The PDK used here is ASAP7 with modified .lib files: the timing, capacitance and power values were changed, while the .lef, .gds and wire RC files are unchanged. All results below are for the modified .lib, and differ from what the original PDK gives.

File: src/rtl/tdc_hw_accum.sv
// rtl/tdc_hw_accum.sv - accumulates 2**LOG2_SAMPLES TDC hamming weights into sum/mean/min/max
// Optional: define TDC_ACCUM_MINMAX_EN to compile in min/max tracking.
module tdc_hw_accum #(
  parameter int N            = 64,
  parameter int LOG2_SAMPLES = 4,
  parameter int HW_W         = $clog2(N) + 1,
  parameter int SUM_W        = HW_W + LOG2_SAMPLES
) (
  input  logic             clk,
  input  logic             rst,
  input  logic             en,
  input  logic             start,
  input  logic [HW_W-1:0]  hw_in,
  input  logic             hw_valid,
  output logic             out_valid,
  input  logic             out_ready,
  output logic [SUM_W-1:0] sum,
  output logic [HW_W-1:0]  mean,
  output logic [HW_W-1:0]  hw_min,
  output logic [HW_W-1:0]  hw_max,
  output logic             busy,
  output logic             overrun
);

  typedef enum logic [1:0] {
    IDLE  = 2'd0,
    ACCUM = 2'd1,
    DONE  = 2'd2
  } state_t;

  localparam logic [HW_W-1:0] N_HW = HW_W'(N);

  state_t                    state;
  state_t                    state_next;
  logic [SUM_W-1:0]          acc;
  logic [SUM_W-1:0]          acc_next;
  logic [LOG2_SAMPLES-1:0]   cnt;
  logic [HW_W-1:0]           hw_c;
  logic [SUM_W-1:0]          sum_q;
  logic [HW_W-1:0]           mean_q;
  logic                      out_valid_q;
  logic                      overrun_q;
  logic                      take;
  logic                      last;
  logic                      handshake;
  logic                      clear;

  always_comb begin
    hw_c      = (hw_in > N_HW) ? N_HW : hw_in;
    acc_next  = acc + SUM_W'(hw_c);
    take      = en && (state == ACCUM) && hw_valid && !start;
    last      = take && (cnt == '1);
    handshake = (state == DONE) && out_valid_q && out_ready;
    // A start is only honoured where it cannot tear an unread result.
    clear     = en && start && ((state == IDLE) || (state == ACCUM) || handshake);
  end

  always_ff @(posedge clk) begin
    if (rst) begin
      state <= IDLE;
    end else if (en) begin
      state <= state_next;
    end
  end

  always_comb begin
    state_next = state;
    case (state)
      IDLE:    if (start) state_next = ACCUM;
      ACCUM: begin
        if (start)     state_next = ACCUM;
        else if (last) state_next = DONE;
      end
      DONE:    if (handshake) state_next = start ? ACCUM : IDLE;
      default: state_next = IDLE;
    endcase
  end

  always_ff @(posedge clk) begin
    if (rst) begin
      acc         <= '0;
      cnt         <= '0;
      sum_q       <= '0;
      mean_q      <= '0;
      out_valid_q <= 1'b0;
      overrun_q   <= 1'b0;
    end else if (en) begin
      if (clear) begin
        acc       <= '0;
        cnt       <= '0;
        overrun_q <= 1'b0;
      end else begin
        if (take) begin
          acc <= acc_next;
          cnt <= cnt + LOG2_SAMPLES'(1);
        end
        if ((state == DONE) && hw_valid) overrun_q <= 1'b1;
      end
      if (last) begin
        sum_q       <= acc_next;
        mean_q      <= acc_next[SUM_W-1:LOG2_SAMPLES];
        out_valid_q <= 1'b1;
      end else if (handshake) begin
        out_valid_q <= 1'b0;
      end
    end
  end

`ifdef TDC_ACCUM_MINMAX_EN
  logic [HW_W-1:0] run_min;
  logic [HW_W-1:0] run_max;
  logic [HW_W-1:0] min_next;
  logic [HW_W-1:0] max_next;
  logic [HW_W-1:0] min_q;
  logic [HW_W-1:0] max_q;

  always_comb begin
    min_next = (hw_c < run_min) ? hw_c : run_min;
    max_next = (hw_c > run_max) ? hw_c : run_max;
  end

  always_ff @(posedge clk) begin
    if (rst) begin
      run_min <= '1;
      run_max <= '0;
      min_q   <= '0;
      max_q   <= '0;
    end else if (en) begin
      if (clear) begin
        run_min <= '1;
        run_max <= '0;
      end else if (take) begin
        run_min <= min_next;
        run_max <= max_next;
      end
      if (last) begin
        min_q <= min_next;
        max_q <= max_next;
      end
    end
  end

  assign hw_min = min_q;
  assign hw_max = max_q;
`else
  assign hw_min = '0;
  assign hw_max = '0;
`endif

  assign sum       = sum_q;
  assign mean      = mean_q;
  assign out_valid = out_valid_q;
  assign overrun   = overrun_q;
  assign busy      = (state == ACCUM);

endmodule

File: config.mk
export PLATFORM = asap7
export DESIGN_NAME = tdc_hw_accum
export DESIGN_NICKNAME = d
export VERILOG_FILES = /design/src/rtl/tdc_hw_accum.sv
export SDC_FILE = /design/constraint.sdc
export NUM_CORES = 1
export LEC_CHECK = 0
export ABC_CLOCK_PERIOD_IN_PS = 1475
export BUFFER_PORTS_ARGS = -buffer_cell BUFx4_ASAP7_75t_R
export CORE_MARGIN = 1.2
export CORE_UTILIZATION = 28
export CORNER = TC
export CTS_BUF_LIST = BUFx16f_ASAP7_75t_R
export DETAILED_ROUTE_END_ITERATION = 10
export PLACE_DENSITY = 0.49
export RECOVER_POWER = 50
export SYNTH_ARGS = -nofsm -noshare
export SYNTH_HDL_FRONTEND = slang
export SYNTH_SLANG_ARGS = --single-unit
export TC_NLDM_LIB_FILES = /design/modified/asap7sc7p5t_AO_RVT_TT_nldm_211120.lib /design/modified/asap7sc7p5t_INVBUF_RVT_TT_nldm_220122.lib /design/modified/asap7sc7p5t_OA_RVT_TT_nldm_211120.lib /design/modified/asap7sc7p5t_SIMPLE_RVT_TT_nldm_211120.lib /design/modified/asap7sc7p5t_SEQ_RVT_TT_nldm_220123.lib
File: constraint.sdc
# times in ps, capacitances in fF
create_clock -name clk -period 1475 [get_ports clk]
set_clock_uncertainty 10 [all_clocks]
set_input_delay 147.5 -clock clk [delete_from_list [all_inputs] [get_ports clk]]
set_output_delay 147.5 -clock clk [all_outputs]
set_load 2 [all_outputs]
File: asap7_excerpts/config.mk
# Excerpt of asap7/config.mk
# A value set with ?= is a default, which the design's own settings replace.
export DONT_USE_CELLS          = *x1p*_ASAP7* *xp*_ASAP7*
export DONT_USE_CELLS          += SDF* ICG*
export IO_PLACER_H             ?= M4
export IO_PLACER_V             ?= M5
export MIN_ROUTING_LAYER       ?= M2
export MIN_CLK_ROUTING_LAYER   ?= M4
export MAX_ROUTING_LAYER       ?= M7
File: asap7_excerpts/tech.lef
# Excerpt of asap7/lef/asap7_tech_1x_201209.lef
LAYER M1
  TYPE ROUTING ;
  DIRECTION VERTICAL ;
  PITCH 0.036 ;
  WIDTH 0.018 ;
END M1
LAYER M2
  TYPE ROUTING ;
  DIRECTION HORIZONTAL ;
  WIDTH 0.018 ;
  PITCH 0.045 0.036 ;
END M2
LAYER M3
  TYPE ROUTING ;
  DIRECTION VERTICAL ;
  PITCH 0.036 ;
  WIDTH 0.018 ;
END M3
LAYER M4
  TYPE ROUTING ;
  DIRECTION HORIZONTAL ;
  PITCH 0.048 ;
  WIDTH 0.024 ;
END M4
LAYER M5
  TYPE ROUTING ;
  DIRECTION VERTICAL ;
  PITCH 0.048 ;
  WIDTH 0.024 ;
END M5
LAYER M6
  TYPE ROUTING ;
  DIRECTION HORIZONTAL ;
  PITCH 0.064 ;
  WIDTH 0.032 ;
END M6
LAYER M7
  TYPE ROUTING ;
  DIRECTION VERTICAL ;
  PITCH 0.064 ;
  WIDTH 0.032 ;
  TYPE ROUTING ;
  DIRECTION VERTICAL ;
END M7
# Excerpt of asap7/lef/asap7sc7p5t_28_R_1x_220121a.lef
SITE asap7sc7p5t
  CLASS CORE ;
  SIZE 0.054 BY 0.270 ;
END asap7sc7p5t
File: asap7_excerpts/setRC.tcl
# Excerpt of asap7/setRC.tcl
# kohm/um and fF/um, for estimates until the routed wires are extracted.
set_layer_rc -layer M2 -resistance 4.62311E-02 -capacitance 1.84542E-01
set_layer_rc -layer M3 -resistance 3.63251E-02 -capacitance 1.53955E-01
set_layer_rc -layer M4 -resistance 2.03083E-02 -capacitance 1.89434E-01
set_layer_rc -layer M5 -resistance 1.93005E-02 -capacitance 1.71593E-01
set_layer_rc -layer M6 -resistance 1.18619E-02 -capacitance 1.76146E-01
set_layer_rc -layer M7 -resistance 1.25311E-02 -capacitance 1.47030E-01
set_wire_rc -signal -resistance 3.23151E-02 -capacitance 1.73323E-01
set_wire_rc -clock -resistance 5.13971E-02 -capacitance 1.44549E-01
File: asap7_excerpts/modified/cells.lib
/* Modified .lib (not the original ASAP7 values) */
/* An excerpt, not the whole library; the values are the modified ones that the flow read. It holds,
   for a selection of cell families, the type with the most total area after synthesis of the first
   run. Some cells of the worst setup path after synthesis of the first run are included. Some of
   that path's arcs have their delay table, with only the index points near the path's slews and
   loads. Of an arc's conditions, only those that set its delay on the path are kept. The other
   tables are samples, cut to their first index points. All files have the units and conditions of
   the first. Everything else is left out. */
/* /design/modified/asap7sc7p5t_AO_RVT_TT_nldm_211120.lib (modified) */
library (asap7sc7p5t_AO_RVT_TT_nldm_211120) {
  delay_model : table_lookup;
  capacitive_load_unit (1,ff);
  leakage_power_unit : "1pW";
  time_unit : "1ps";
  voltage_unit : "1V";
  input_threshold_pct_fall : 50;
  input_threshold_pct_rise : 50;
  nom_voltage : 0.7;
  output_threshold_pct_fall : 50;
  output_threshold_pct_rise : 50;
  slew_lower_threshold_pct_fall : 10;
  slew_lower_threshold_pct_rise : 10;
  slew_upper_threshold_pct_fall : 90;
  slew_upper_threshold_pct_rise : 90;
  lu_table_template (delay_template_7x7_x1) {
    variable_1 : input_net_transition;
    variable_2 : total_output_net_capacitance;
  }
  power_lut_template (power_template_7x7_x1) {
    variable_1 : input_transition_time;
    variable_2 : total_output_net_capacitance;
  }
  cell (AO21x1_ASAP7_75t_R) {
    area : 0.08748;
    leakage_power () {
      value : 268.146;
    }
    pin (Y) {
      direction : output;
      function : "(A1 * A2) + (B)";
      internal_power () {
        related_pin : "B";
        when : "(!A1 * !A2)";
        rise_power (power_template_7x7_x1) {
          index_1 ("5, 10");
          index_2 ("0.72, 1.44, 2.88");
          values ( \
            "0.12634, 0.131408, 0.135556", \
            "0.12114, 0.125921, 0.130223" \
          );
        }
      }
    }
    pin (A1) {
      direction : input;
      capacitance : 0.639429;
    }
    pin (A2) {
      direction : input;
      capacitance : 0.655523;
    }
    pin (B) {
      direction : input;
      capacitance : 0.656348;
    }
  }
  cell (AOI211x1_ASAP7_75t_R) {
    area : 0.17496;
    pin (Y) {
      direction : output;
      function : "(!A1 * !B * !C) + (!A2 * !B * !C)";
      timing () {
        related_pin : "B";
        timing_sense : negative_unate;
        timing_type : combinational;
        when : "(!A1 * A2 * !C)";
        cell_fall (delay_template_7x7_x1) {
          index_1 ("20, 40, 80, 160");
          index_2 ("0.72, 1.44, 2.88");
          values ( \
            "12.9267, 15.6911, 20.4154", \
            "17.33, 21.0879, 27.1418", \
            "23.3185, 28.3918, 36.7884", \
            "31.4776, 38.4267, 49.8067" \
          );
        }
      }
    }
    pin (A1) {
      direction : input;
      capacitance : 0.944555;
    }
    pin (A2) {
      direction : input;
      capacitance : 1.04082;
    }
    pin (B) {
      direction : input;
      capacitance : 1.01277;
    }
    pin (C) {
      direction : input;
      capacitance : 1.10882;
    }
  }
}
/* /design/modified/asap7sc7p5t_INVBUF_RVT_TT_nldm_220122.lib (modified) */
library (asap7sc7p5t_INVBUF_RVT_TT_nldm_211120) {
  lu_table_template (delay_template_7x7_x1) {
    variable_1 : input_net_transition;
    variable_2 : total_output_net_capacitance;
  }
  power_lut_template (power_template_7x7_x1) {
    variable_1 : input_transition_time;
    variable_2 : total_output_net_capacitance;
  }
  cell (BUFx2_ASAP7_75t_R) {
    area : 0.0729;
    leakage_power () {
      value : 152.797;
    }
    pin (Y) {
      direction : output;
      function : "A";
      internal_power () {
        related_pin : "A";
        rise_power (power_template_7x7_x1) {
          index_1 ("5, 10");
          index_2 ("1.44, 2.88, 5.76");
          values ( \
            "0.238096, 0.249482, 0.259764", \
            "0.233103, 0.243544, 0.255187" \
          );
        }
      }
    }
    pin (A) {
      direction : input;
      capacitance : 0.625106;
    }
  }
  cell (BUFx3_ASAP7_75t_R) {
    area : 0.08748;
    pin (Y) {
      direction : output;
      function : "A";
      timing () {
        related_pin : "A";
        timing_sense : positive_unate;
        timing_type : combinational;
        cell_fall (delay_template_7x7_x1) {
          index_1 ("5, 10, 20");
          index_2 ("5.76, 11.52");
          values ( \
            "21.2679, 27.5189", \
            "22.8642, 29.1364", \
            "26.2944, 32.4075" \
          );
        }
      }
    }
    pin (A) {
      direction : input;
      capacitance : 0.73662;
    }
  }
  cell (INVx1_ASAP7_75t_R) {
    area : 0.04374;
    leakage_power () {
      value : 81.8541;
    }
    pin (Y) {
      direction : output;
      function : "!A";
      timing () {
        related_pin : "A";
        timing_sense : negative_unate;
        timing_type : combinational;
        cell_rise (delay_template_7x7_x1) {
          index_1 ("5, 10, 20");
          index_2 ("0.72, 1.44");
          values ( \
            "9.32465, 13.2857", \
            "11.7441, 15.6815", \
            "15.6508, 20.6126" \
          );
        }
      }
    }
    pin (A) {
      direction : input;
      capacitance : 0.68812;
    }
  }
}
/* /design/modified/asap7sc7p5t_OA_RVT_TT_nldm_211120.lib (modified) */
library (asap7sc7p5t_OA_RVT_TT_nldm_211120) {
  lu_table_template (delay_template_7x7_x1) {
    variable_1 : input_net_transition;
    variable_2 : total_output_net_capacitance;
  }
  cell (OA211x2_ASAP7_75t_R) {
    area : 0.11664;
    leakage_power () {
      value : 331.152;
    }
    pin (Y) {
      direction : output;
      function : "(A1 * B * C) + (A2 * B * C)";
      timing () {
        related_pin : "A2";
        timing_sense : positive_unate;
        timing_type : combinational;
        cell_rise (delay_template_7x7_x1) {
          index_1 ("5, 10");
          index_2 ("1.44, 2.88, 5.76");
          values ( \
            "27.926, 32.4262, 39.9524", \
            "29.3685, 33.8787, 41.3969" \
          );
        }
      }
    }
    pin (A1) {
      direction : input;
      capacitance : 0.458806;
    }
    pin (A2) {
      direction : input;
      capacitance : 0.485894;
    }
    pin (B) {
      direction : input;
      capacitance : 0.370183;
    }
    pin (C) {
      direction : input;
      capacitance : 0.380187;
    }
  }
}
/* /design/modified/asap7sc7p5t_SIMPLE_RVT_TT_nldm_211120.lib (modified) */
library (asap7sc7p5t_SIMPLE_RVT_TT_nldm_211120) {
  lu_table_template (delay_template_7x7_x1) {
    variable_1 : input_net_transition;
    variable_2 : total_output_net_capacitance;
  }
  cell (AND3x1_ASAP7_75t_R) {
    area : 0.08748;
    leakage_power () {
      value : 123.935;
    }
    pin (Y) {
      direction : output;
      function : "(A * B * C)";
      timing () {
        related_pin : "C";
        timing_sense : positive_unate;
        timing_type : combinational;
        cell_rise (delay_template_7x7_x1) {
          index_1 ("80, 160");
          index_2 ("0.72, 1.44, 2.88");
          values ( \
            "45.7336, 51.0825, 60.2122", \
            "54.359, 59.9875, 69.3556" \
          );
        }
      }
    }
    pin (A) {
      direction : input;
      capacitance : 0.566165;
    }
    pin (B) {
      direction : input;
      capacitance : 0.530894;
    }
    pin (C) {
      direction : input;
      capacitance : 0.530198;
    }
  }
  cell (FAx1_ASAP7_75t_R) {
    area : 0.20412;
    leakage_power () {
      value : 496.522;
    }
    pin (CON) {
      direction : output;
      function : "(!A * !B) + (!A * !CI) + (!B * !CI)";
      timing () {
        related_pin : "CI";
        timing_sense : negative_unate;
        timing_type : combinational;
        when : "(!A * B)";
        cell_rise (delay_template_7x7_x1) {
          index_1 ("20, 40");
          index_2 ("2.88, 5.76");
          values ( \
            "42.8216, 66.9846", \
            "49.8245, 73.8348" \
          );
        }
      }
    }
    pin (SN) {
      direction : output;
      function : "(A * B * !CI) + (A * !B * CI) + (!A * B * CI) + (!A * !B * !CI)";
    }
    pin (A) {
      direction : input;
      capacitance : 1.77215;
    }
    pin (B) {
      direction : input;
      capacitance : 1.93681;
    }
    pin (CI) {
      direction : input;
      capacitance : 1.44963;
    }
  }
  cell (NAND2x1_ASAP7_75t_R) {
    area : 0.08748;
    leakage_power () {
      value : 207.105;
    }
    pin (Y) {
      direction : output;
      function : "(!A) + (!B)";
      timing () {
        related_pin : "A";
        timing_sense : negative_unate;
        timing_type : combinational;
        cell_rise (delay_template_7x7_x1) {
          index_1 ("5, 10, 20");
          index_2 ("0.72, 1.44, 2.88");
          values ( \
            "10.1696, 13.0745, 18.7403", \
            "11.8506, 14.8509, 20.4979", \
            "15.4357, 18.3794, 24.0963" \
          );
        }
      }
    }
    pin (A) {
      direction : input;
      capacitance : 1.0595;
    }
    pin (B) {
      direction : input;
      capacitance : 1.05965;
    }
  }
  cell (NOR2x1_ASAP7_75t_R) {
    area : 0.08748;
    leakage_power () {
      value : 114.888;
    }
    pin (Y) {
      direction : output;
      function : "(!A * !B)";
      timing () {
        related_pin : "A";
        timing_sense : negative_unate;
        timing_type : combinational;
        cell_rise (delay_template_7x7_x1) {
          index_1 ("5, 10");
          index_2 ("0.72, 1.44, 2.88");
          values ( \
            "10.7305, 13.9744, 20.3647", \
            "12.469, 15.7384, 22.162" \
          );
        }
      }
    }
    pin (A) {
      direction : input;
      capacitance : 1.26171;
    }
    pin (B) {
      direction : input;
      capacitance : 1.28165;
    }
  }
  cell (OR3x1_ASAP7_75t_R) {
    area : 0.08748;
    leakage_power () {
      value : 200.537;
    }
    pin (Y) {
      direction : output;
      function : "(A) + (B) + (C)";
    }
    pin (A) {
      direction : input;
      capacitance : 0.757132;
    }
    pin (B) {
      direction : input;
      capacitance : 0.707919;
    }
    pin (C) {
      direction : input;
      capacitance : 0.708285;
    }
  }
  cell (OR5x1_ASAP7_75t_R) {
    area : 0.11664;
    pin (Y) {
      direction : output;
      function : "(A) + (B) + (C) + (D) + (E)";
      timing () {
        related_pin : "B";
        timing_sense : positive_unate;
        timing_type : combinational;
        cell_fall (delay_template_7x7_x1) {
          index_1 ("20, 40, 80");
          index_2 ("0.72, 1.44");
          values ( \
            "53.4648, 59.0585", \
            "58.8632, 64.3791", \
            "68.3697, 74.1251" \
          );
        }
      }
    }
    pin (A) {
      direction : input;
      capacitance : 0.661326;
    }
    pin (B) {
      direction : input;
      capacitance : 0.601174;
    }
    pin (C) {
      direction : input;
      capacitance : 0.599048;
    }
    pin (D) {
      direction : input;
      capacitance : 0.599854;
    }
    pin (E) {
      direction : input;
      capacitance : 0.647608;
    }
  }
  cell (TIELOx1_ASAP7_75t_R) {
    area : 0.04374;
    leakage_power () {
      value : 3.39396;
    }
    pin (L) {
      direction : output;
      function : "0";
    }
  }
  cell (XNOR2x2_ASAP7_75t_R) {
    area : 0.16038;
    leakage_power () {
      value : 503.824;
    }
    pin (Y) {
      direction : output;
      function : "(A * B) + (!A * !B)";
      timing () {
        related_pin : "B";
        timing_sense : negative_unate;
        timing_type : combinational;
        when : "!A";
        cell_rise (delay_template_7x7_x1) {
          index_1 ("10, 20, 40");
          index_2 ("1.44, 2.88");
          values ( \
            "28.8453, 32.0273", \
            "31.7405, 34.9466", \
            "36.5389, 39.7421" \
          );
        }
      }
    }
    pin (A) {
      direction : input;
      capacitance : 1.20609;
    }
    pin (B) {
      direction : input;
      capacitance : 1.16603;
    }
  }
}
/* /design/modified/asap7sc7p5t_SEQ_RVT_TT_nldm_220123.lib (modified) */
library (asap7sc7p5t_SEQ_RVT_TT_nldm_220123) {
  lu_table_template (delay_template_7x7) {
    variable_1 : input_net_transition;
    variable_2 : total_output_net_capacitance;
  }
  power_lut_template (passive_power_template_7x1) {
    variable_1 : input_transition_time;
  }
  cell (DFFHQNx1_ASAP7_75t_R) {
    area : 0.2916;
    leakage_power () {
      value : 273.387;
    }
    pin (QN) {
      direction : output;
      function : "IQN";
      timing () {
        related_pin : "CLK";
        timing_sense : non_unate;
        timing_type : rising_edge;
        cell_rise (delay_template_7x7) {
          index_1 ("5, 10, 20");
          index_2 ("0.72, 1.44");
          values ( \
            "37.5085, 41.4068", \
            "38.889, 42.7918", \
            "41.4957, 45.3995" \
          );
        }
      }
    }
    pin (CLK) {
      direction : input;
      capacitance : 0.52221;
      internal_power () {
        when : "(!D * !QN)";
        fall_power (passive_power_template_7x1) {
          index_1 ("5, 10");
          values ( \
            "0.958308, 0.952576" \
          );
        }
      }
    }
    pin (D) {
      direction : input;
      capacitance : 0.614704;
    }
    ff (IQN,IQNN) {
      clocked_on : "CLK";
      next_state : "!D";
    }
  }
}
The following results are with the modified .lib, not the original.
### After elaboration in Yosys (flattened, before gate mapping)

Cells that the tools add are included.

* add/subtract/negate cells: 2
* $lt $le $gt $ge: 1
* equal/unequal tests: 6
* multiplexer cells: 15
* reductions and logical operators: 21

Operator list (count)
* two-way mux 11 bit: 2
* adder 11 x 7 -> 11 bit: 1
* logical AND 1 bit: 9
* two-way mux 2 bit: 4
* two-way mux 4 bit: 2
* AND reduction 2 bit: 4
* > comparator 7 bit (second input constant): 1
* two-way mux 7 bit: 1
* one-hot mux 2 bit (3 select lines): 1
* nonzero test 2 bit: 3
* two-way mux 1 bit: 5
* adder 4 x 1 -> 4 bit (second input constant): 1
* == test 4 bit (second input constant): 1
* != test 2 bit (second input constant): 2
* AND reduction 4 bit: 1
* != test 3 x 2 -> 1 bit (second input constant): 1
* == test 2 x 1 -> 1 bit (second input constant): 1
* == test 2 bit (second input constant): 1
* zero test 2 bit: 1
* logical OR 1 bit: 2
* zero test 1 bit: 1

* register bits after elaboration: 37

### Longest topological paths before layout

Gate-level depths: netlist of the first run.

* word-level depth: 8
* mapped depth: 13
* gate-level depth less buffers: 10

### Worst setup path before layout of the first run

OpenSTA, ideal clock, no wires.

* path type: input to register
* from: input hw_in[6]
* to: register sum_q[10], in the netlist sum[10]
* setup time: 11.6 ps
* arrival time: 585.4 ps
* data required time: 1453.4 ps
* setup slack: 868.0 ps
* stages: 12
* buffers on the path: 3
* cell sequence: BUFx3 -> BUFx2 -> OR3x1 -> FAx1 -> AND3x1 -> AO22x1 -> AOI211x1 -> OR5x1 -> OA211x2 -> XNOR2x2 -> OA211x2 -> BUFx2

* word-level cells in the longest chain between the ends: 3

RTL lines
* start: declaration: RTL line 13 `input logic [HW_W-1:0] hw_in,`
* > comparator 7 bit: RTL line 49 `hw_c = (hw_in > N_HW) ? N_HW : hw_in;`
* two-way mux 7 bit (*): RTL line 49
* adder 11 x 7 -> 11 bit (*): RTL line 50 `acc_next = acc + SUM_W'(hw_c);`
* end signal: assignment: RTL line 100 `sum_q <= acc_next;`
* end: declaration: RTL line 39 `logic [SUM_W-1:0] sum_q;`

Mark *: on every way between the ends. The rest lies on a longest branch, timed or not.
A chain may end at the register's enable or synchronous reset.

### Worst setup path after layout of the first run

* from: input hw_in[6]
* to: register acc[10]

* word-level cells in the longest chain between the ends: 5

RTL lines
* > comparator 7 bit: RTL line 49
* two-way mux 7 bit (*): RTL line 49
* adder 11 x 7 -> 11 bit (*): RTL line 50
* two-way mux 11 bit (*): RTL line 93 `if (take) begin`
* two-way mux 11 bit (*): RTL line 88 `if (clear) begin`
* end signal: assignment: RTL line 94 `acc <= acc_next;`
* end: declaration: RTL line 35 `logic [SUM_W-1:0] acc;`

Mark *: on every way between the ends. The rest lies on a longest branch, timed or not. The select of a mux whose other input is x is not followed.

### Cells and area after synthesis of the first run, for the excerpt's cell types

Cells by type
* DFFHQNx1: count 30, total area 8.748 µm²
* BUFx2: count 36, total area 2.624 µm²
* AO21x1: count 22, total area 1.925 µm²
* AND3x1: count 20, total area 1.750 µm²
* INVx1: count 40, total area 1.750 µm²
* OR3x1: count 19, total area 1.662 µm²
* NAND2x1: count 17, total area 1.487 µm²
* OA211x2: count 11, total area 1.283 µm²
* NOR2x1: count 14, total area 1.225 µm²
* XNOR2x2: count 5, total area 0.802 µm²
* AOI211x1: count 3, total area 0.525 µm²
* FAx1: count 1, total area 0.204 µm²
* BUFx3: count 2, total area 0.175 µm²
* OR5x1: count 1, total area 0.117 µm²
* TIELOx1: count 1, total area 0.044 µm²
* other types (24): count 81, total area 9.681 µm²
* all cells: count 303, total area 34.001 µm²

### Slew, load and delay along the worst setup path after synthesis of the first run

OpenSTA, ideal clock, no wires.

* path type: input to register
* input arrival: 147.5 ps

Arc by arc
* BUFx3: timing arc A -> Y, transitions fall -> fall, input transition 0.0 ps, output load 8.56 fF, cell delay 22.7 ps, arrival at the output 170.2 ps
* BUFx2: timing arc A -> Y, transitions fall -> fall, input transition 22.1 ps, output load 8.47 fF, cell delay 35.1 ps, arrival at the output 205.3 ps
* OR3x1: timing arc B -> Y, transitions fall -> fall, input transition 30.6 ps, output load 2.02 fF, cell delay 48.4 ps, arrival at the output 253.7 ps
* FAx1: timing arc CI -> CON, transitions fall -> rise, input transition 25.6 ps, output load 4.34 fF, cell delay 57.0 ps, arrival at the output 310.7 ps
* AND3x1: timing arc C -> Y, transitions rise -> rise, input transition 99.5 ps, output load 0.46 fF, cell delay 45.9 ps, arrival at the output 356.6 ps
* AO22x1: timing arc A2 -> Y, transitions rise -> rise, input transition 16.8 ps, output load 4.24 fF, cell delay 40.3 ps, arrival at the output 396.9 ps
* AOI211x1: timing arc B -> Y, transitions rise -> fall, input transition 41.6 ps, output load 0.60 fF, cell delay 16.9 ps, arrival at the output 413.8 ps
* OR5x1: timing arc B -> Y, transitions fall -> fall, input transition 23.4 ps, output load 0.36 fF, cell delay 51.6 ps, arrival at the output 465.5 ps
* OA211x2: timing arc B -> Y, transitions fall -> fall, input transition 16.6 ps, output load 2.83 fF, cell delay 46.8 ps, arrival at the output 512.2 ps
* XNOR2x2: timing arc B -> Y, transitions fall -> rise, input transition 22.2 ps, output load 0.49 fF, cell delay 30.1 ps, arrival at the output 542.4 ps
* OA211x2: timing arc A2 -> Y, transitions rise -> rise, input transition 8.7 ps, output load 0.63 fF, cell delay 26.4 ps, arrival at the output 568.8 ps
* BUFx2: timing arc A -> Y, transitions rise -> rise, input transition 11.9 ps, output load 0.61 fF, cell delay 16.6 ps, arrival at the output 585.4 ps

* arrival time: 585.4 ps
* data required time: 1453.4 ps
* setup slack: 868.0 ps

The following results are with the modified .lib, not the original.
==> impl_metrics.ini, run 1 <==
[floorplan]
die_h_um = 13.4
io_pins = 48
design.die.area_um2 = 180
start_util_pct = 28.7
core_um2 = 118
rows = 40
die_x_um = 13.4

[min_path]
hold_class = reg -> reg
whs_endpoint = sum[5]
worstHoldStart = sum[5]
hold_depth = 1

[clock_network]
cts_setup_buffers = 0
clk_latency_ps = 39
cts-root-buf = BUFx16f
numCtsBuffers = 5
cts_tree = built
cts_hold_buf = 0
cts.path.max_buffers = 2
clk_pin_slew_ps = 10
clock_sinks = 30
htreeDepth = 2
cts_resized = 0

[power]
p_sw_uw = 17.0
p_int_uw = 77.3
ir_drop_mv = 0.968
comb_power_share_pct = 8.5
cellLeakagePower_nw = 59.5
swShare_pct = 18.0
powerDensity_nw_per_um2 = 2430
seqPwrFrac_pct = 43.8
pwr-share-clk_pct = 47.7

[route]
drtIter0Drc = 80
drtAntennaViolNets = 0
vias_per_cell = 6.39
wire_per_inst_um = 1.83
drcViolationCount = 0
wirelength_um = 728
vias = 2545
drtPass1Iterations = 4

[logic_synthesis]
synth_async_sr_flop_share_pct = 0
synth_comb_area_leader = simple AND/OR/NAND/NOR gates
synthDistinctLibCells = 39
ys_ff_latch = 30
yosysWarnings = 1
synth_commonest_cells = INVx1, BUFx2, DFFHQNx1
synthCells = 303
yosysMostFrequentCell = INVx1
ys_seq_area_share_pct = 25.7
synth_fa_ha_area_share_pct = 0.986
yosysTopAreaCell = DFFHQNx1
synth_ff_type = DFFHQNx1
yosys.area_share.simple_pct = 31.6
synthTopCellsByArea = DFFHQNx1, BUFx2, AO21x1
synth_compound_area_share_pct = 24.2
netlist_area_um2 = 34.0
synth_top_area_share_pct = 25.7
synth_xor_area_share_pct = 2.36
syn_avg_cell_area_um2 = 0.112

[outcome]
outcome = completed

[setup_path]
rr_worst_depth = 9
crit_type = in -> reg
cp.required_ps = 1496
cp-start-kind = input pin
rr_endpoint = acc[10]
crit_path_end_kind = flop
reg2reg_from = acc[0]
rrSetupSlack_ps = 1021
crit_arrival_ps = 593
path_max_fanout = 19

[timing]
hold_slack_ps = 40.7
max_freq_mhz = 1750
period_needed_ps = 572
slew_viol_final = 0
finalHoldViolations = 0
fin_setup_tns_ps = 0
tightestPinTransition_ps = 177
slew_headroom_pct = 44.7
setup_viol = 0
period_share_pct = 38.8
grt_setup_unrepaired = no

[place]
port_buffers = 33
hpwl_um = 541
gp_congestion = 0.519

[cells_and_area]
seqCellArea_um2 = 8.75
fill_cells = 602
drive_gt1_share_pct = 31.4
syn2layout_area_growth_pct = 14.4
diodes = 0
nets = 331
multi_input_area_um2 = 20.1

[global_route]
overflow = 0
grt_pass1_vias = 2309
grt_usage_pct = 4.86
grt_max_degree = 24
grt_pass1_wl_um = 1150

[flow_run]
maxCapViolations = 0
==> worst max path at each step <==
stage	from	end	slack, ps
CTS	hw_in[6]	acc[10]	909
global route	hw_in[6]	acc[10]	887
finish	hw_in[6]	acc[10]	903
detailed placement	hw_in[6]	sum[10]	869
global placement	hw_in[6]	sum[10]	874
floorplan	hw_in[6]	sum[10]	868
==> stage by stage <==
stage	utilization, %	area [um2]	instances	power, mW	worst slack, ps
detailed placement	31.4	37.1	390	0.0502	869
global route	32.8	38.9	398	0.0960	887
CTS	32.9	38.9	398	0.0948	909
floorplan	-	34.6	316	0.0493	868
finish	32.8	38.9	398	0.0943	903
global placement	31.4	37.1	390	0.0502	874
==> cells by family after synthesis <==
| group | Yosys count |
|---|---|
| AND/OR/NAND/NOR | 113 |
| buffers and inverters | 82 |
| AO/OA/AOI/OAI | 70 |
| flip-flops | 30 |
| XOR/XNOR | 5 |
| adder cells (fa/ha/maj) | 2 |
| other | 1 |
==> final cells by class <==
type                            count  share of cell area [%]
Clock buffer                        5                    4.12
Tap cell                           80                    6.00
Inverter                           42                    4.87
Timing Repair Buffer               34                    8.85
Multi-Input combinational cell    190                    51.7
Sequential cell                    30                    22.5
Clock inverter                      3                   0.412
Tie cell                           14                    1.57
==> cell usage in the layout (no fill, tap or decap), drive strengths merged <==
master   n
AND2    15
AND3    20
AND4     6
AND5     3
AO21    22
AO211    1
AO22     2
AO221    7
AO32     2
AOI21   10
AOI211   3
AOI221   1
BUF     39
DFFHQN  30
FA       1
INV     45
MAJ      1
NAND2   17
NAND3    1
NOR2    14
NOR3     2
OA21     9
OA211   11
OA31     2
OR2      7
OR3     20
OR4      7
OR5      1
TIELO   14
XNOR2    5
==> flip-flops by register name, indices dropped and copies added, names as in the netlist <==
name / flops
acc: 11
cnt: 4
out_valid: 1
overrun: 1
state: 2
sum: 11
==> power groups by stage <==
stage	combinational [mW]	clock (mW)	sequential (mW)
2_1_floorplan	0.00709	0	0.0422
5_1_grt	0.00839	0.0463	0.0413
3_3_place_gp	0.00802	0	0.0422
4_1_cts	0.00803	0.0454	0.0414
6_report	0.00799	0.0450	0.0414
3_5_place_dp	0.00802	0	0.0422
==> per-layer routing <==
metal / wire length (um) / track usage (%) / vias to the layer above
M7: 0 / 0 / -
M6: 0 / 0 / 0
M5: 24 / 1.47 / 0
M4: 41 / 1.36 / 29
M3: 338 / 9.18 / 111
M2: 324 / 11.7 / 1377
M1: - / - / 1028
==> critical path, stage by stage <==
cell and delay, ps:
BUFx4 36, INVx3 45, NAND2x1 20, FAx1 62
AND3x1 48, AO22x1 41, AOI211x1 19, OR5x1 53
OA211x2 48, AND4x1 32, OR3x1 35
Note: power is estimated with default switching activity, not from simulation.
==> inputs of run 2 (changes only) <==
- ABC_CLOCK_PERIOD_IN_PS: 1475 -> 600
- clock period: 1475 -> 600 ps (I/O delays scaled with it)
The following results are with the modified .lib, not the original.
==> impl_metrics.ini, run 2 (synthesized netlist as in run 1, its figures left out) <==
[power]
powerDensity_nw_per_um2 = 5970
finalPower_uw = 232
cellLeakagePower_nw = 59.5
ir_drop_mv = 3.46

[cells_and_area]
final_common_cell = INVx1
syn2layout_area_growth_pct = 14.4
drive_gt1_share_pct = 31.4
fill_cells = 594
stdcell_count = 398
diodes = 0
nets = 331
mostFrequentLayoutCells = INVx1, BUFx4, DFFHQNx1

[global_route]
overflow = 0
grt_usage_pct = 4.84
grt_pass1_wl_um = 1130
grt_max_degree = 24
grt_pass1_vias = 2299

[timing]
slew_viol_final = 0
fin_setup_tns_ps = 0
period_needed_ps = 485
setup_viol = 0
tightestPinTransition_ps = 184
period_share_pct = 80.8
slew_headroom_pct = 42.4
grt_setup_unrepaired = no
hold_slack_ps = 41.1
finalHoldViolations = 0
fin_ws_ps = 115
max_freq_mhz = 2060

[setup_path]
endpoint = acc[10]
rr_worst_depth = 9
setup.worst_path.start = hw_in[6]
rr_endpoint = acc[10]
cp.required_ps = 621
path_max_fanout = 19
crit_path_end_kind = flop
cp-start-kind = input pin
crit_type = in -> reg
crit_arrival_ps = 506
rrSetupSlack_ps = 145
reg2reg_from = acc[0]

[floorplan]
start_util_pct = 28.7
die_h_um = 13.4
rows = 40
design.die.area_um2 = 180
die_x_um = 13.4
io_pins = 48
core_um2 = 118

[clock_network]
htreeDepth = 2
clk_latency_ps = 39
cts.path.max_buffers = 2
clock_sinks = 30
numCtsBuffers = 5
cts-root-buf = BUFx16f
cts_setup_buffers = 0
cts_resized = 0
cts_hold_buf = 0
cts_tree = built
clk_pin_slew_ps = 10

[route]
wirelength_um = 716
drcViolationCount = 0
drtIter0Drc = 83
vias_per_cell = 6.44
vias = 2562
wire_per_inst_um = 1.80
drtAntennaViolNets = 0
drtPass1Iterations = 4

[place]
dp_cells = 390
post-place-ws_ps = 81.5
hpwl_um = 536
gp_congestion = 0.524
port_buffers = 33

[min_path]
worstHoldStart = sum[5]
hold_class = reg -> reg

[outcome]
outcome = completed

[flow_run]
maxCapViolations = 0
-- run 2: cell counts in the layout (fill, tap and decap cells not counted) --
No cell type changed its count.
-- run 2: worst max-delay path, cell delays in order --
cell	delay [ps]
BUFx4	36
INVx3	45
NAND2x1	20
FAx1	64
AND3x1	48
AO22x1	42
AOI211x1	19
OR5x1	53
OA211x2	47
AND4x1	31
OR3x1	35
-- run 2: routing by layer --
metal	wire (um)	up-vias	global-route usage [%]	part of all wire (%)
M1	-	1028	-	-
M3	331	133	9.13	46
M2	304	1370	11.4	42
M6	0	0	0	0
M5	26	0	1.63	3.6
M7	0	-	0	0
M4	53	31	1.49	7.4
-- run 2: power breakdown --
part	internal [mW]	switching, mW
registers	0.101	0.000612
clock network	0.0802	0.0306
logic	0.00875	0.0108
-- run 2: final cells by class --
cell class,instances,area (um2),share of cell area [%]
clock buffers,5,1.60,4.12
flip-flops and latches,30,8.75,22.5
well taps,80,2.33,6.00
clock inverters,3,0.160,0.412
repair buffers,34,3.44,8.85
multi-input cells,190,20.1,51.7
inverters,42,1.90,4.87
tie cells,14,0.612,1.57
-- run 2: how the worst min path moves through the flow --
stage	to	slack [ps]	depth (start not counted)
after floorplan	sum[5]	39	1
after global placement	sum[5]	41	1
after detailed placement	sum[5]	40	1
after CTS	sum[5]	41	1
after global routing	sum[5]	42	1
final	sum[5]	41	1
-- run 2: per-stage QoR --
stage | area [um2] | utilization (%)
floorplan | 34.6 | -
global placement | 37.1 | 31.4
detailed placement | 37.1 | 31.4
CTS | 38.9 | 32.9
global route | 38.9 | 32.8
finish | 38.9 | 32.8
==> inputs of run 3 (changes only) <==
- ABC_CLOCK_PERIOD_IN_PS: 600 -> 500
- clock period: 600 -> 500 ps (I/O delays scaled with it)
The following results are with the modified .lib, not the original.
==> impl_metrics.ini, run 3 (synthesized netlist as in run 1, its figures left out) <==
[global_route]
m4_usage_pct = 1.41
grt_pass1_vias = 2338
grt_pass1_wl_um = 1120
grt_max_degree = 23
grt_use_m3_pct = 9.43
grt_usage_pct = 4.82
overflow = 0
m2_usage_pct = 10.9
grt.busiest_layer = M2

[place]
post-place-ws_ps = 42.6
port_buffers = 33
gp_congestion = 0.538
hpwl_um = 548
dp_cells = 394

[cells_and_area]
nets = 335
mostFrequentLayoutCells = INVx1, BUFx4, DFFHQNx1
final_common_cell = INVx1
stdcell_count = 402
syn2layout_area_growth_pct = 15.5
drive_gt1_share_pct = 32.9
diodes = 0
fill_cells = 618

[power]
powerDensity_nw_per_um2 = 7130
finalPower_uw = 280
ir_drop_mv = 2.63
cellLeakagePower_nw = 60.3

[timing]
fin_ws_ps = 80.4
fin_setup_tns_ps = 0
grt_setup_unrepaired = no
finalHoldViolations = 0
period_needed_ps = 420
slew_viol_final = 0
setup_viol = 0
period_share_pct = 83.9
tightestPinTransition_ps = 135
slew_headroom_pct = 57.7
max_freq_mhz = 2380

[clock_network]
cts_setup_buffers = 0
cts_hold_buf = 0
clk_pin_slew_ps = 10
cts-root-buf = BUFx16f
numCtsBuffers = 5
htreeDepth = 2
clock_sinks = 30
clk_latency_ps = 38
cts_resized = 0
cts_tree = built
cts.path.max_buffers = 2

[floorplan]
rows = 40
die_x_um = 13.4
die_h_um = 13.4
design.die.area_um2 = 180
io_pins = 48
core_um2 = 118
start_util_pct = 28.7

[setup_path]
crit_arrival_ps = 441
cp.required_ps = 521
crit_type = in -> reg
crit_path_end_kind = flop
path_max_fanout = 4
cp-start-kind = input pin

[route]
drcViolationCount = 0
wirelength_um = 715
m3_length_um = 330
wire_per_inst_um = 1.78
routed-wl-m4_um = 51
vias_per_cell = 6.33
drtPass1Iterations = 4
drtIter0Drc = 61
drtAntennaViolNets = 0
vias = 2543
wl_m2_um = 301

[flow_run]
maxCapViolations = 0

[min_path]
hold_class = reg -> reg

[outcome]
outcome = completed
[run 3: cell types whose count changed in the layout (fill, tap and decap cells not counted), sizes merged]
cell  before  now
BUF       39   43
[run 3: final timing paths]
kind | start | endpoint | slack (ps) | cells after the start
worst max register to register | acc[0] | acc[10] | 86 | 9
worst min register to register | sum[5] | sum[5] | 41 | 1
worst max-delay path | hw_in[0] | acc[10] | 80 | 11
worst min-delay path | sum[5] | sum[5] | 41 | 1
[run 3: area by class of cell]
type                            instances  area, um2  area share (%)
Tap cell                               80       2.33            5.94
Inverter                               42       1.90            4.83
Sequential cell                        30       8.75            22.3
Clock buffer                            5       1.60            4.08
Clock inverter                          3      0.190           0.483
Multi-Input combinational cell        190       20.1            51.2
Tie cell                               14      0.612            1.56
Timing Repair Buffer                   38       3.79            9.65
[run 3: per-layer routing]
| layer | part of all wire, % | up-vias |
|---|---|---|
| M6 | 0 | 0 |
| M4 | 7.1 | 32 |
| M7 | 0 | - |
| M1 | - | 1036 |
| M5 | 4.3 | 0 |
| M3 | 46 | 128 |
| M2 | 42 | 1347 |
[run 3: through the flow]
| step | util [%] | hold slack [ps] | area [um2] |
|---|---|---|---|
| global route | 33.2 | 41.7 | 39.3 |
| finish | 33.2 | 40.9 | 39.3 |
| global placement | 31.7 | 41.0 | 37.5 |
| CTS | 33.2 | 40.5 | 39.3 |
| floorplan | - | 38.8 | 34.6 |
| detailed placement | 31.7 | 40.2 | 37.5 |
[run 3: power by group]
group / total (mW) / leakage, nW / switching (mW) / internal (mW)
sequential: 0.122 / 7.81 / 0.000708 / 0.121
clock: 0.134 / 3.15 / 0.0372 / 0.0968
combinational: 0.0242 / 49.3 / 0.0130 / 0.0111
[run 3: critical path: stages]
cell	delay, ps
BUFx4	22
INVx1	20
OR3x1	49
FAx1	40
AND3x1	43
AO22x2	34
AOI211x1	14
OR5x1	53
OA211x2	48
AND4x1	31
OR3x1	35
